==> src/rtl/memory_port_arbiter_if.sv <==
// rtl/memory_port_arbiter_if.sv - requester and bram port bundle for memory_port_arbiter
interface memory_port_arbiter_if #(
  parameter int ADDR_WIDTH = 32,
  parameter int DATA_WIDTH = 32
);
  logic                  f_req;
  logic [ADDR_WIDTH-1:0] f_addr;
  logic                  f_done;
  logic                  d_req;
  logic [ADDR_WIDTH-1:0] d_addr;
  logic                  d_write;
  logic [3:0]            d_byte_en;
  logic [DATA_WIDTH-1:0] d_wdata;
  logic                  d_done;
  logic [DATA_WIDTH-1:0] rdata;
  logic                  err;
  logic                  busy;
  logic                  mem_input_enable;
  logic [ADDR_WIDTH-1:0] mem_address;
  logic                  mem_write_enable;
  logic [3:0]            mem_byte_enable;
  logic [DATA_WIDTH-1:0] mem_write_data;
  logic                  mem_done_or_valid;
  logic [DATA_WIDTH-1:0] mem_read_data;

  modport slave (
    input  f_req, f_addr, d_req, d_addr, d_write, d_byte_en, d_wdata,
    input  mem_done_or_valid, mem_read_data,
    output f_done, d_done, rdata, err, busy,
    output mem_input_enable, mem_address, mem_write_enable, mem_byte_enable, mem_write_data
  );

  modport master (
    output f_req, f_addr, d_req, d_addr, d_write, d_byte_en, d_wdata,
    output mem_done_or_valid, mem_read_data,
    input  f_done, d_done, rdata, err, busy,
    input  mem_input_enable, mem_address, mem_write_enable, mem_byte_enable, mem_write_data
  );
endinterface

==> src/rtl/memory_port_arbiter.sv <==
// rtl/memory_port_arbiter.sv - round-robin fetch/load-store arbiter for a single bram port
// with a watchdog that aborts transactions the memory never acknowledges.
module memory_port_arbiter #(
  parameter int ADDR_WIDTH     = 32,
  parameter int DATA_WIDTH     = 32,
  parameter int TIMEOUT_CYCLES = 255
) (
  input  logic                  clock,
  input  logic                  reset,
  memory_port_arbiter_if.slave  bus
);
  typedef enum logic [1:0] {S_IDLE, S_ISSUE, S_WAIT, S_RESPOND} state_t;

  localparam logic [15:0] TMO = 16'(TIMEOUT_CYCLES);
  localparam logic GRANT_F = 1'b0;
  localparam logic GRANT_D = 1'b1;

  state_t                state_q, state_n;
  logic                  owner_q, owner_n;
  logic                  last_q, last_n;
  logic [15:0]           cnt_q, cnt_n;
  logic [ADDR_WIDTH-1:0] addr_q, addr_n;
  logic                  we_q, we_n;
  logic [3:0]            be_q, be_n;
  logic [DATA_WIDTH-1:0] wd_q, wd_n;
  logic [DATA_WIDTH-1:0] cap_q, cap_n;
  logic                  err_q, err_n;
  logic                  pick_d;

  always_ff @(posedge clock) begin
    if (!reset) begin
      state_q <= S_IDLE;
      owner_q <= GRANT_F;
      last_q  <= GRANT_F;
      cnt_q   <= '0;
      addr_q  <= '0;
      we_q    <= 1'b0;
      be_q    <= '0;
      wd_q    <= '0;
      cap_q   <= '0;
      err_q   <= 1'b0;
    end else begin
      state_q <= state_n;
      owner_q <= owner_n;
      last_q  <= last_n;
      cnt_q   <= cnt_n;
      addr_q  <= addr_n;
      we_q    <= we_n;
      be_q    <= be_n;
      wd_q    <= wd_n;
      cap_q   <= cap_n;
      err_q   <= err_n;
    end
  end

  // On a tie the side that did not win last time takes the port.
  assign pick_d = bus.d_req & (~bus.f_req | (last_q == GRANT_F));

  always_comb begin
    state_n = state_q;
    owner_n = owner_q;
    last_n  = last_q;
    cnt_n   = cnt_q;
    addr_n  = addr_q;
    we_n    = we_q;
    be_n    = be_q;
    wd_n    = wd_q;
    cap_n   = cap_q;
    err_n   = err_q;
    case (state_q)
      S_IDLE: begin
        if (bus.f_req || bus.d_req) begin
          owner_n = pick_d;
          last_n  = pick_d;
          if (pick_d) begin
            addr_n = bus.d_addr;
            we_n   = bus.d_write;
            be_n   = bus.d_byte_en;
            wd_n   = bus.d_wdata;
          end else begin
            addr_n = bus.f_addr;
            we_n   = 1'b0;
            be_n   = 4'b0000;
            wd_n   = '0;
          end
          state_n = S_ISSUE;
        end
      end
      S_ISSUE: begin
        cnt_n   = '0;
        state_n = S_WAIT;
      end
      S_WAIT: begin
        // An ack arriving on the limit cycle still completes normally.
        if (bus.mem_done_or_valid) begin
          cap_n   = bus.mem_read_data;
          err_n   = 1'b0;
          state_n = S_RESPOND;
        end else if (cnt_q == TMO) begin
          cap_n   = '0;
          err_n   = 1'b1;
          state_n = S_RESPOND;
        end else begin
          cnt_n = cnt_q + 16'd1;
        end
      end
      S_RESPOND: begin
        state_n = S_IDLE;
      end
      default: begin
        state_n = S_IDLE;
      end
    endcase
  end

  assign bus.mem_input_enable = (state_q == S_ISSUE);
  assign bus.busy             = (state_q != S_IDLE);
  assign bus.f_done           = (state_q == S_RESPOND) && (owner_q == GRANT_F);
  assign bus.d_done           = (state_q == S_RESPOND) && (owner_q == GRANT_D);
  assign bus.rdata            = (state_q == S_RESPOND) ? cap_q : '0;
  assign bus.err              = (state_q == S_RESPOND) && err_q;
  assign bus.mem_address      = addr_q;
  assign bus.mem_write_enable = we_q;
  assign bus.mem_byte_enable  = be_q;
  assign bus.mem_write_data   = wd_q;
endmodule

==> src/flat_wrapper.sv <==
// flat-port wrapper written by rule: the top's interface ports become plain ports
module memory_port_arbiter_flat 
#(
  parameter int ADDR_WIDTH     = 32,
  parameter int DATA_WIDTH     = 32,
  parameter int TIMEOUT_CYCLES = 255
)
  (clock, reset, bus_f_req, bus_f_addr, bus_d_req, bus_d_addr, bus_d_write, bus_d_byte_en, bus_d_wdata, bus_mem_done_or_valid, bus_mem_read_data, bus_f_done, bus_d_done, bus_rdata, bus_err, bus_busy, bus_mem_input_enable, bus_mem_address, bus_mem_write_enable, bus_mem_byte_enable, bus_mem_write_data);
  memory_port_arbiter_if #(.ADDR_WIDTH(ADDR_WIDTH), .DATA_WIDTH(DATA_WIDTH)) bus_i ();
  input  logic clock;
  input  logic reset;
  input wire logic [$bits(bus_i.f_req)-1:0] bus_f_req;
  input wire logic [$bits(bus_i.f_addr)-1:0] bus_f_addr;
  input wire logic [$bits(bus_i.d_req)-1:0] bus_d_req;
  input wire logic [$bits(bus_i.d_addr)-1:0] bus_d_addr;
  input wire logic [$bits(bus_i.d_write)-1:0] bus_d_write;
  input wire logic [$bits(bus_i.d_byte_en)-1:0] bus_d_byte_en;
  input wire logic [$bits(bus_i.d_wdata)-1:0] bus_d_wdata;
  input wire logic [$bits(bus_i.mem_done_or_valid)-1:0] bus_mem_done_or_valid;
  input wire logic [$bits(bus_i.mem_read_data)-1:0] bus_mem_read_data;
  output wire logic [$bits(bus_i.f_done)-1:0] bus_f_done;
  output wire logic [$bits(bus_i.d_done)-1:0] bus_d_done;
  output wire logic [$bits(bus_i.rdata)-1:0] bus_rdata;
  output wire logic [$bits(bus_i.err)-1:0] bus_err;
  output wire logic [$bits(bus_i.busy)-1:0] bus_busy;
  output wire logic [$bits(bus_i.mem_input_enable)-1:0] bus_mem_input_enable;
  output wire logic [$bits(bus_i.mem_address)-1:0] bus_mem_address;
  output wire logic [$bits(bus_i.mem_write_enable)-1:0] bus_mem_write_enable;
  output wire logic [$bits(bus_i.mem_byte_enable)-1:0] bus_mem_byte_enable;
  output wire logic [$bits(bus_i.mem_write_data)-1:0] bus_mem_write_data;
  assign bus_i.f_req = bus_f_req;
  assign bus_i.f_addr = bus_f_addr;
  assign bus_i.d_req = bus_d_req;
  assign bus_i.d_addr = bus_d_addr;
  assign bus_i.d_write = bus_d_write;
  assign bus_i.d_byte_en = bus_d_byte_en;
  assign bus_i.d_wdata = bus_d_wdata;
  assign bus_i.mem_done_or_valid = bus_mem_done_or_valid;
  assign bus_i.mem_read_data = bus_mem_read_data;
  assign bus_f_done = bus_i.f_done;
  assign bus_d_done = bus_i.d_done;
  assign bus_rdata = bus_i.rdata;
  assign bus_err = bus_i.err;
  assign bus_busy = bus_i.busy;
  assign bus_mem_input_enable = bus_i.mem_input_enable;
  assign bus_mem_address = bus_i.mem_address;
  assign bus_mem_write_enable = bus_i.mem_write_enable;
  assign bus_mem_byte_enable = bus_i.mem_byte_enable;
  assign bus_mem_write_data = bus_i.mem_write_data;
  memory_port_arbiter #(.ADDR_WIDTH(ADDR_WIDTH), .DATA_WIDTH(DATA_WIDTH), .TIMEOUT_CYCLES(TIMEOUT_CYCLES)) u_core (.clock(clock), .reset(reset), .bus(bus_i));
endmodule
==> config.mk <==
export PLATFORM = asap7
export DESIGN_NAME = memory_port_arbiter_flat
export DESIGN_NICKNAME = d
export VERILOG_FILES = /design/src/rtl/memory_port_arbiter_if.sv /design/src/rtl/memory_port_arbiter.sv /design/src/flat_wrapper.sv
export SDC_FILE = /design/constraint.sdc
export NUM_CORES = 1
export LEC_CHECK = 0
export ABC_AREA = 1
export BUFFER_PORTS_ARGS = -buffer_cell BUFx2_ASAP7_75t_R
export CAP_MARGIN = 20
export CELL_PAD_IN_SITES_DETAIL_PLACEMENT = 1
export CELL_PAD_IN_SITES_GLOBAL_PLACEMENT = 1
export CORE_ASPECT_RATIO = 1.5
export CORE_MARGIN = 2
export CORE_UTILIZATION = 40
export CORNER = TC
export DETAILED_ROUTE_END_ITERATION = 7
export PLACE_DENSITY = 0.93
export SYNTH_ARGS = -nofsm -noshare
export SYNTH_HDL_FRONTEND = slang
export SYNTH_SLANG_ARGS = --single-unit
==> constraint.sdc <==
# times in ps, capacitances in fF
create_clock -name clock -period 310 [get_ports clock]
set_input_delay 15.5 -clock clock [delete_from_list [all_inputs] [get_ports clock]]
set_output_delay 15.5 -clock clock [all_outputs]
set_load 2 [all_outputs]
# After elaboration in Yosys (flattened, before gate mapping)
# Index checks and enable logic that the tools add are counted.
# word_totals
ff_bits	121
wordCells	50
# classes
n_addsub	1
n_eq_ne	8
mux	16
bitwise_logic	4
reduce_logical	12
# op_table
op	count
2-to-1 mux 32 bit	5
2-to-1 mux 16 bit	2
case mux 16 bit (2 select lines)	1
adder 16 x 1 -> 16 bit (second input constant)	1
equality test 16 x 8 -> 1 bit (second input constant)	1
case mux 2 bit (4 select lines)	1
2-to-1 mux 2 bit	3
AND reduction 2 bit	3
nonzero test 2 bit	3
equality test 2 bit (second input constant)	2
2-to-1 mux 4 bit	1
inequality test 2 bit (second input constant)	2
logical AND 1 bit	3
2-to-1 mux 1 bit	3
inequality test 3 x 2 -> 1 bit (second input constant)	1
AND reduction 3 bit	1
equality test 2 x 1 -> 1 bit (second input constant)	1
zero test 2 bit	1
inequality test 2 x 1 -> 1 bit (second input constant)	1
inverter 1 bit	2
bitwise AND 1 bit	1
logical OR 1 bit	1
bitwise OR 1 bit	1

# Logic depth before layout (Yosys ltp)
# Gate-level depths: netlist (run 1).
# depth
depth_word	4
mapped_depth	8

# Worst setup path before layout (run 1)
# No wires, ideal clock.
# synth_timing
path_kind	register to register
startpoint	reg u_core.cnt_q[0]
endpoint	reg u_core.state_q[0]
setup_time_ps	20.5
arrival_time_ps	238.1
t_required_ps	289.5
slack_ps	51.4
path_stages_with_launch	7
period_less_slack_ps	258.6
cell_sequence	DFFHQNx1 -> NOR2x2 -> AND2x4 -> NAND2x2 -> OAI21x1 -> BUFx6f -> AND4x2
# synth_between
elab_chain_cells	3
# synth_rtl
element	line_no	text
start, declared	memory_port_arbiter.sv:21	logic [15:0] cnt_q, cnt_n;
start signal, assigned	memory_port_arbiter.sv:46	cnt_q <= cnt_n;
equality test 16 x 8 -> 1 bit	memory_port_arbiter.sv:99	end else if (cnt_q == TMO) begin
inequality test 3 x 2 -> 1 bit (no source line)	-	
AND reduction 2 bit (no source line)	-	
end signal, assigned	memory_port_arbiter.sv:43	state_q <= state_n;
end, declared	memory_port_arbiter.sv:18	state_t state_q, state_n;
# Every way passes these cells.
# A chain may end at the register's enable or synchronous reset.

# Worst setup path after layout (run 1)
# layout_timing
startpoint	reg u_core.state_q[0]
endpoint	out bus_rdata[1]
# layout_between
elab_chain_cells	2
# layout_rtl
element	line_no	text
equality test 2 bit	memory_port_arbiter.sv:120	assign bus.rdata = (state_q == S_RESPOND) ? cap_q : '0;
2-to-1 mux 32 bit	memory_port_arbiter.sv:120	
end, declared	flat_wrapper.sv:23	output wire logic [$bits(bus_i.rdata)-1:0] bus_rdata;
# Every way passes these cells.

==> flow_summary_export.csv, run 1 <==
group,metric,value,unit
power_and_ir_drop,p_leak,138,nW
sta,skew,4.99,ps
clock_network,cts_made_buffers,17,
sta,hold_viol_final,0,
sta,achievable-frequency,3350,MHz
sta,worst_slack,11.9,ps
clock_network,htree_levels,4,
global_routing,grt_pass1_wl,5.10,mm
detailed_routing,wl_per_cell,2.63,um
clock_network,clkTransAtPathRegs,15,ps
detailed_routing,drc_errors,0,
clock_network,clock-sinks,121,
flow_run,maxCapViolations,0,
global_routing,grt_use_m3,0.245,
power_and_ir_drop,switchingPower,0.398,mW
layout,area_growth,52.8,%
place,hpwl,2.04,mm
layout,drive_gt1_frac,0.603,
worst_setup_path,critPathMaxFanout,27,
power_and_ir_drop,clkPwrFrac,0.393,
global_routing,grtUsageTotal,0.111,
yosys,yosys_warnings,1,
detailed_routing,routed_wl,3.86,mm
sta,finalSetupTns,0,ps
layout,n_antenna_cell,0,
global_routing,gr-max-usage-layer,"M3",
yosys,syn_inst,760,
detailed_routing,firstDrtPassIters,4,
yosys,synth_area_leader_cell,"DFFHQNx1",
detailed_routing,antenna_left,0,
worst_setup_path,crit_path_start_kind,"flop",
floorplanning,core-area,228,um2
worst_setup_path,critPathRequiredTime,295,ps
floorplanning,die_width,16.5,um
sta,relSlewSlack,0.590,
clock_network,ctsLongestPathBuffers,2,
detailed_routing,vias,9381,
clock_network,cts_tree,"built",
yosys,synth_cell_types,25,
yosys,yosysMostFrequentCell,"INVx1",
detailed_routing,drtIter0Drc,146,
worst_setup_path,cp.arrival,283,ps
clock_network,cts_root_buffer,"BUFx4",
floorplanning,ios,244,
sta,finalCriticalPeriod,298,ps
sta,worstMarginPinSlew,131,ps
yosys,ys.flop_type,"DFFHQNx1",
power_and_ir_drop,ir_drop,4.32,mV
power_and_ir_drop,internal-power,1.10,mW
power_and_ir_drop,power_density,10400,nW/um2
yosys,ys_ff_latch,121,
layout,final_util,0.630,
floorplanning,dieHeight,22.8,um
min_path,hold_path.class,"input pin to flop",
sta,drv_slew,0,
floorplanning,initial_utilization,0.413,
place,preCtsSetupSlack,38.9,ps
yosys,async_flop_share,0,
power_and_ir_drop,power_frac_comb,0.255,
global_routing,grt_max_degree,76,
global_routing,grt_use_m2,0.187,
power_and_ir_drop,finalPower,1.50,mW
sta,post-route-period-util,0.962,
clock_network,clkLatencyLatePin,83,ps
yosys,syn-mean-instance-area,0.124,um2
layout,nets,1457,
yosys,seq_area_frac_synth,0.375,
global_routing,use_m4,0.0650,
place,port_buffers,243,
floorplanning,die-area,376,um2
power_and_ir_drop,swShare,0.266,
detailed_routing,avgViaCountPerCell,6.40,
power_and_ir_drop,pwr-share-seq,0.352,
yosys,synth_nets,898,
worst_setup_path,path_class,"flop to output port",
layout,postLayoutCellArea,144,um2
worst_setup_path,end_kind,"output port",
yosys,syn_area,94.1,um2
global_routing,first_global_vias,8924,
sta,setup_viol,0,
status,outcome,"finished, final reports clean",
global_routing,overflow,0,
layout,nFillCells,1901,
yosys,netlist_top_cells_count,"INVx1, DFFHQNx1, OA21x2",
place,gp_congestion,0.564,
floorplanning,rows,68,
place,dpl-instance-area,114,um2
yosys,synth_top_area_share,0.375,
yosys,ys_top_cells_by_area,"DFFHQNx1, OA21x2, AOI21x1",
[area by class of cell]
type / count / area [um2] / share of cell area
clock buffer: 29 / 5.89 / 0.0410
clock inverter: 1 / 0.0729 / 0.000507
inverter: 126 / 5.61 / 0.0391
multi-input combinational: 465 / 49.0 / 0.341
sequential: 121 / 35.3 / 0.246
tap: 136 / 3.97 / 0.0276
timing repair buffer: 588 / 43.9 / 0.305
[worst paths after layout]
| check | start | endpoint | slack, ps | depth (start not counted) |
|---|---|---|---|---|
| worst max-delay path | u_core.state_q[0]$_SDFFE_PN0P_ | bus_rdata[1] | 12 | 5 |
| worst min-delay path | bus_d_wdata[1] | u_core.bus.mem_write_data[1]$_SDFFE_PN0P_ | 4 | 5 |
| worst max register to register | u_core.state_q[0]$_SDFFE_PN0P_ | u_core.bus.mem_write_data[21]$_SDFFE_PN0P_ | 23 | 8 |
| worst min register to register | u_core.err_q$_SDFFE_PN0P_ | u_core.err_q$_SDFFE_PN0P_ | 55 | 1 |
[state kept, by name, indices dropped and copies added, names as in the netlist]
register,cells
u_core.bus.mem_write_enable,1
u_core.bus.mem_address,32
u_core.last_q,1
u_core.cnt_q,16
u_core.bus.mem_byte_enable,4
u_core.err_q,1
u_core.bus.mem_write_data,32
u_core.state_q,2
u_core.cap_q,32
[through the flow]
| step | instances | hold WS (ps) |
|---|---|---|
| global route | 1466 | 0.885 |
| CTS | 1372 | -29.7 |
| floorplan | 760 | 25.1 |
| finish | 1466 | 4.23 |
| detailed placement | 1111 | 44.0 |
| global placement | 1111 | 43.7 |
[logic make-up after synthesis]
kind of cell	after synthesis	share of synthesized area
AO/OA/AOI/OAI	245	0.290
buffers and inverters	174	0.104
flip-flops	121	0.375
AND/OR/NAND/NOR	220	0.232
[power by group through the flow]
stage | registers [mW] | clock network (mW) | logic [mW]
after floorplan | 0.536 | 0 | 0.207
after global placement | 0.538 | 0 | 0.279
after detailed placement | 0.538 | 0 | 0.282
after CTS | 0.524 | 0.587 | 0.337
after global routing | 0.527 | 0.603 | 0.395
final | 0.526 | 0.588 | 0.382
[timing repair]
item,4_1_cts,5_1_grt
setup buffers,1,1
endpoints found under the hold margin,109,36
setup endpoints to repair,35,27
gates resized for setup,4,0
hold buffers,230,93
[cell usage in the layout, fill, tap and decap left out, types with 10 or more instances in the layout]
cell type    n
AND2x2      50
AND2x4      23
AO21x1      39
AO22x1      17
AO22x2      20
AOI21x1     52
BUFx10      22
BUFx2      567
BUFx3       11
BUFx6f      10
DFFHQNx1   119
INVx1      120
NAND2x1     58
NOR2x1      64
OA21x2      71
OAI21x1     46
[critical path: stages, from the launching register on]
cell and delay [ps]:
DFFHQNx2 70, INVx2 21, NAND2x1 16, BUFx8 42, NOR2x1 19, BUFx2 25
[per-layer routing]
layer / wire length, um / vias to the layer above
M6: 0 / 0
M7: 0 / -
M5: 248 / 2
M4: 484 / 167
M3: 1940 / 688
M2: 1190 / 4994
M1: - / 3530
(Power assumes the default switching activity.)
==> inputs of run 2 (changes only) <==
Settings changed: CORE_UTILIZATION 40 to 36, PLACE_DENSITY 0.93 to 0.89.
Clock period 310 ps to 240 ps, I/O delays scaled along.
==> run 2 against run 1 <==
Net effect: the flow now finishes with violations (setup timing); routed wire length increased by 18%; largest cell class is now buffers; final cell count up 9.8%; sequential power is 29% higher; via count grew 8.9%; power increased by 28%; critical endpoint is now bus_rdata[9]; register-to-register slack got worse by 46 ps; clock-buffer cell count decreased by 3; final area grew 12%.
==> flow_summary_export.csv, run 2 (same netlist as run 1, synthesis figures left out) <==
group,metric,value,unit
status,outcome,"finished with violations",
status,violations,"setup timing",
worst_setup_path,path_class,"flop to output port",
sta,worst_slack,-35.7,ps
sta,worstMarginPinSlew,93.0,ps
worst_setup_path,slowest_stage,"DFFHQNx2",
detailed_routing,antenna_left,0,
sta,hold_viol_final,0,
global_routing,overflow,0,
sta,drv_slew,0,
detailed_routing,drt-m2-wl,1.35,mm
clock_network,cts_tree,"built",
clock_network,clock-sinks,121,
sta,skew,4.72,ps
worst_setup_path,end_kind,"output port",
sta,finalCriticalPeriod,276,ps
sta,rsz0062_at_grt,"true",
worst_setup_path,crit_family,"buffers and inverters",
global_routing,grt_use_m3,0.234,
power_and_ir_drop,power_density,11800,nW/um2
clock_network,htree_levels,4,
floorplanning,core-area,255,um2
global_routing,grt_max_degree,76,
power_and_ir_drop,ir_drop,4.12,mV
layout,mostFrequentLayoutCells,"BUFx2, DFFHQNx1, INVx1",
floorplanning,die_width,17.2,um
place,hpwl,2.13,mm
worst_setup_path,path_buf_inv,3,
global_routing,grtUsageTotal,0.104,
worst_setup_path,slowest_delay,62,ps
detailed_routing,routed_wl,4.57,mm
sta,achievable-frequency,3630,MHz
clock_network,ctsLongestPathBuffers,2,
global_routing,use_m4,0.0619,
detailed_routing,drtIter0Drc,132,
floorplanning,dieHeight,23.8,um
layout,final_common_cell,"BUFx2",
detailed_routing,avgViaCountPerCell,6.35,
worst_setup_path,crit_path_start_kind,"flop",
detailed_routing,drc_errors,0,
detailed_routing,dr_wl_m3,2.49,mm
detailed_routing,vias,10200,
power_and_ir_drop,p_leak,166,nW
clock_network,cts_made_buffers,17,
floorplanning,ios,244,
flow_run,maxCapViolations,0,
detailed_routing,wl_m4,502,um
layout,nets,1591,
layout,nFillCells,2093,
sta,post-route-period-util,1.15,
sta,setup_viol,139,
clock_network,clkTransAtPathRegs,15,ps
layout,drive_gt1_frac,0.668,
sta,relSlewSlack,0.709,
sta,finalSetupTns,-2047,ps
place,preCtsSetupSlack,2.30,ps
min_path,hold_path.class,"input pin to flop",
sta,holdWs,1.73,ps
clock_network,clkLatencyLatePin,84,ps
worst_setup_path,critPathRequiredTime,228,ps
floorplanning,initial_utilization,0.369,
global_routing,grt_use_m2,0.178,
worst_setup_path,critPathMaxFanout,6,
floorplanning,rows,72,
layout,n_antenna_cell,0,
global_routing,grt_pass1_wl,5.30,mm
global_routing,first_global_vias,9148,
layout,final_util,0.632,
detailed_routing,firstDrtPassIters,4,
global_routing,gr-max-usage-layer,"M3",
detailed_routing,wl_per_cell,2.84,um
layout,area_growth,71.4,%
floorplanning,die-area,409,um2
worst_setup_path,cp.arrival,264,ps
power_and_ir_drop,finalPower,1.91,mW
place,port_buffers,243,
place,gp_congestion,0.559,
clock_network,cts_root_buffer,"BUFx4",
worst_setup_path,crit_path_cell_trace,"INVx3 -> NAND2x2 -> BUFx6f -> NOR2x1 -> BUFx3",
run 2: layer usage:
| metal | vias up | part of all wire |
|---|---|---|
| M6 | 2 | 0 |
| M1 | 3797 | - |
| M4 | 180 | 0.11 |
| M5 | 2 | 0.047 |
| M7 | - | 0.0011 |
| M3 | 761 | 0.55 |
| M2 | 5477 | 0.30 |
run 2: what timing repair did:
action                                  4_1_cts  5_1_grt
pin swaps                                     4       25
endpoints found under the setup margin       37      153
setup buffers                                 6       21
cloned                                        2       12
endpoints found under the hold margin       114      109
hold buffers                                240      144
resized for setup                            66       74
run 2: tightest hold or removal path: stages:
cell     delay (ps)
BUFx2            15
BUFx2            17
BUFx2            17
NAND2x1          11
BUFx2            18
AOI21x1           8
run 2: area by class of cell:
| class | count | area, um2 | area share |
|---|---|---|---|
| multi-input cells | 467 | 52.1 | 0.323 |
| clock buffers | 26 | 4.64 | 0.0288 |
| clock inverters | 5 | 0.365 | 0.00226 |
| inverters | 126 | 5.66 | 0.0351 |
| flip-flops and latches | 121 | 35.3 | 0.219 |
| repair buffers | 720 | 59.0 | 0.366 |
| well taps | 144 | 4.20 | 0.0260 |
run 2: final timing paths:
check | start | slack [ps] | endpoint | cells past startpoint
max | u_core.state_q[1]$_SDFFE_PN0P_ | -36 | bus_rdata[9] | 5
max reg2reg | u_core.state_q[1]$_SDFFE_PN0P_ | -23 | u_core.cnt_q[12]$_SDFFE_PN0P_ | 9
min reg2reg | u_core.err_q$_SDFFE_PN0P_ | 63 | u_core.err_q$_SDFFE_PN0P_ | 1
min | bus_mem_read_data[26] | 2 | u_core.cap_q[26]$_SDFFE_PN0P_ | 6
run 2: through the flow:
| step | cells | area, um2 |
|---|---|---|
| 4_1_cts | 1433 | 143 |
| 6_report | 1609 | 161 |
| 3_5_place_dp | 1156 | 118 |
| 3_3_place_gp | 1156 | 118 |
| 5_1_grt | 1609 | 161 |
| 2_1_floorplan | 760 | 94.3 |
run 2: report_power, final:
| group | total (mW) | switching, mW | leakage (nW) | internal [mW] |
|---|---|---|---|---|
| Combinational | 0.576 | 0.272 | 132 | 0.304 |
| Sequential | 0.681 | 0.0204 | 27.0 | 0.660 |
| Clock | 0.654 | 0.259 | 7.12 | 0.395 |
==> inputs of run 3 (changes only) <==
--- a/config.mk
+++ b/config.mk
@@ -13,8 +13,8 @@
 export CORE_ASPECT_RATIO = 1.5
 export CORE_MARGIN = 2
-export CORE_UTILIZATION = 36
+export CORE_UTILIZATION = 40
 export CORNER = TC
 export DETAILED_ROUTE_END_ITERATION = 7
-export PLACE_DENSITY = 0.89
+export PLACE_DENSITY = 0.93
 export SYNTH_ARGS = -nofsm -noshare
 export SYNTH_HDL_FRONTEND = slang
==> constraint.sdc (replaced) <==
# times in ps, capacitances in fF
create_clock -name clock -period 310 [get_ports clock]
set_input_delay 77.5 -clock clock [delete_from_list [all_inputs] [get_ports clock]]
set_output_delay 77.5 -clock clock [all_outputs]
set_load 2 [all_outputs]
==> run 3 against run 2 <==
Net effect: the flow still finishes with violations (setup timing); die area down 8.0%; register-to-register slack better by 56 ps; final cell count is 29% lower; hold slack improved by 17 ps; critical endpoint is now bus_rdata[31]; sequential share of layout area increased by 6.5 points; clock power hardly changed; sequential cell count unchanged; clock-buffer cell count up 2; largest cell class is now multi-input combinational cells; first-iteration DRC count is the same; worst setup slack better by 8.8 ps.
==> flow_summary_export.csv, run 3 (same netlist as run 1, synthesis figures left out) <==
group,metric,value,unit
status,outcome,"finished with violations",
status,violations,"setup timing",
floorplanning,die_width,16.5,um
place,dp.cells,1115,
worst_setup_path,rr_endpoint,"u_core.cap_q[25]$_SDFFE_PN0P_",
detailed_routing,avgViaCountPerCell,6.34,
clock_network,cts_made_buffers,17,
place,hpwl,2.08,mm
worst_setup_path,crit_path_start_kind,"flop",
worst_setup_path,worstReg2RegStart,"u_core.cnt_q[0]$_SDFFE_PN0P_",
min_path,hp-start,"bus_mem_read_data[24]",
floorplanning,ios,244,
flow_run,maxCapViolations,0,
clock_network,clock-sinks,121,
clock_network,clkLatencyLatePin,84,ps
detailed_routing,wl_per_cell,2.37,um
sta,hold_viol_final,0,
min_path,hold_path_depth,3,
global_routing,grt_max_degree,56,
sta,rsz0062_at_grt,"true",
worst_setup_path,critPathRequiredTime,233,ps
sta,relSlewSlack,0.572,
power_and_ir_drop,power_density,11800,nW/um2
floorplanning,die-area,376,um2
layout,final_common_cell,"BUFx2",
sta,worst_slack,-26.9,ps
floorplanning,core-area,228,um2
worst_setup_path,critPathMaxFanout,8,
layout,n_antenna_cell,0,
detailed_routing,firstDrtPassIters,4,
worst_setup_path,reg2reg_slack,33,ps
sta,post-route-period-util,1.09,
power_and_ir_drop,ir_drop,4.08,mV
clock_network,hold_buffers,0,
detailed_routing,routed_wl,2.73,mm
worst_setup_path,cp.arrival,259,ps
layout,multiInputGateArea,50.1,um2
layout,final_util,0.545,
power_and_ir_drop,swShare,0.249,
worst_setup_path,end_kind,"output port",
global_routing,grtUsageTotal,0.0859,
detailed_routing,antenna_left,0,
floorplanning,dieHeight,22.8,um
global_routing,grt_pass1_wl,4.00,mm
sta,setup_viol,35,
worst_setup_path,path_class,"flop to output port",
sta,achievable-frequency,2970,MHz
worst_setup_path,worstRegToRegCells,7,
clock_network,clkTransAtPathRegs,15,ps
layout,area_growth,32.1,%
detailed_routing,vias,7292,
sta,drv_slew,0,
layout,seqCellArea,35.3,um2
sta,worstMarginPinSlew,137,ps
layout,mostFrequentLayoutCells,"BUFx2, DFFHQNx1, INVx1",
floorplanning,initial_utilization,0.413,
place,port_buffers,243,
global_routing,overflow,0,
detailed_routing,drtIter0Drc,132,
clock_network,cts_tree,"built",
power_and_ir_drop,pwr-share-seq,0.356,
sta,skew,5.44,ps
power_and_ir_drop,switchingPower,0.366,mW
min_path,hold_path.class,"input pin to flop",
clock_network,htree_levels,4,
power_and_ir_drop,internal-power,1.10,mW
clock_network,ctsLongestPathBuffers,2,
power_and_ir_drop,clkPwrFrac,0.446,
detailed_routing,drc_errors,0,
layout,postLayoutCellArea,124,um2
layout,nFillCells,1647,
power_and_ir_drop,p_leak,122,nW
place,gp_congestion,0.564,
power_and_ir_drop,power_frac_comb,0.198,
layout,nets,1140,
sta,finalCriticalPeriod,337,ps
floorplanning,rows,68,
layout,layout.cells.non_filler,1150,
global_routing,first_global_vias,7396,
place,dpl-instance-area,114,um2
min_path,worstHoldEndpoint,"u_core.cap_q[24]$_SDFFE_PN0P_",
layout,drive_gt1_frac,0.496,
clock_network,cts_root_buffer,"BUFx4",
==> run 3: changes by cell type in the layout (fill, tap and decap cells not counted), sizes merged <==
cell / before / now
AND2: 75 / 73
BUF: 746 / 299
INV: 131 / 129
==> run 3: what timing repair did <==
item,4_1_cts,5_1_grt
cloned,2,0
resized for setup,54,30
setup buffers,1,1
endpoints found under the setup margin,36,35
hold endpoints to repair,0,0
pin swaps,1,1
==> run 3: stage by stage <==
stage          setup slack, ps  setup TNS [ps]  hold WS (ps)  power (mW)
2_1_floorplan             14.0               0          53.4       0.743
3_3_place_gp              43.2               0          57.4       0.819
3_5_place_dp              35.4               0          58.0       0.823
4_1_cts                  -30.7            -952          14.6        1.48
5_1_grt                  -37.9           -1245          12.6        1.51
6_report                 -26.9            -800          18.3        1.47
==> run 3: worst max-delay path by stage <==
stage,start,endpoint,slack [ps],cells past startpoint
after global routing,u_core.state_q[0]$_SDFFE_PN0P_,bus_rdata[11],-38,5
after floorplan,u_core.state_q[1]$_SDFFE_PN0P_,bus_rdata[10],14,4
after global placement,u_core.cnt_q[0]$_SDFFE_PN0P_,u_core.cnt_q[9]$_SDFFE_PN0P_,43,8
after CTS,u_core.state_q[0]$_SDFFE_PN0P_,bus_rdata[29],-31,5
after detailed placement,u_core.cnt_q[0]$_SDFFE_PN0P_,u_core.cnt_q[9]$_SDFFE_PN0P_,35,8
final,u_core.state_q[0]$_SDFFE_PN0P_,bus_rdata[31],-27,5
==> run 3: worst max-delay path: stages (launching register included) <==
cell and delay (ps):
DFFHQNx1 58, INVx2 16, NAND2x2 27, BUFx6f 31, NOR2x1 15, BUFx3 21
==> run 3: per-layer routing <==
metal	track usage	wire length (um)	vias up	share of wire
M7	0	0	-	0
M6	0	0	0	0
M5	0.0428	217	2	0.080
M4	0.0713	420	152	0.15
M3	0.166	1240	436	0.45
M2	0.145	851	3805	0.31
M1	-	-	2897	-
==> run 3: power groups by stage <==
stage	Combinational, mW	Sequential [mW]	Clock [mW]
4_1_cts	0.291	0.523	0.662
5_1_grt	0.305	0.524	0.679
2_1_floorplan	0.207	0.536	0
3_5_place_dp	0.286	0.537	0
6_report	0.291	0.524	0.656
3_3_place_gp	0.283	0.536	0
==> run 3: final cells by class <==
type,count,area share
clock buffers,28,0.0528
clock inverters,3,0.00211
inverters,126,0.0452
multi-input cells,465,0.403
flip-flops and latches,121,0.284
well taps,136,0.0319
repair buffers,271,0.180
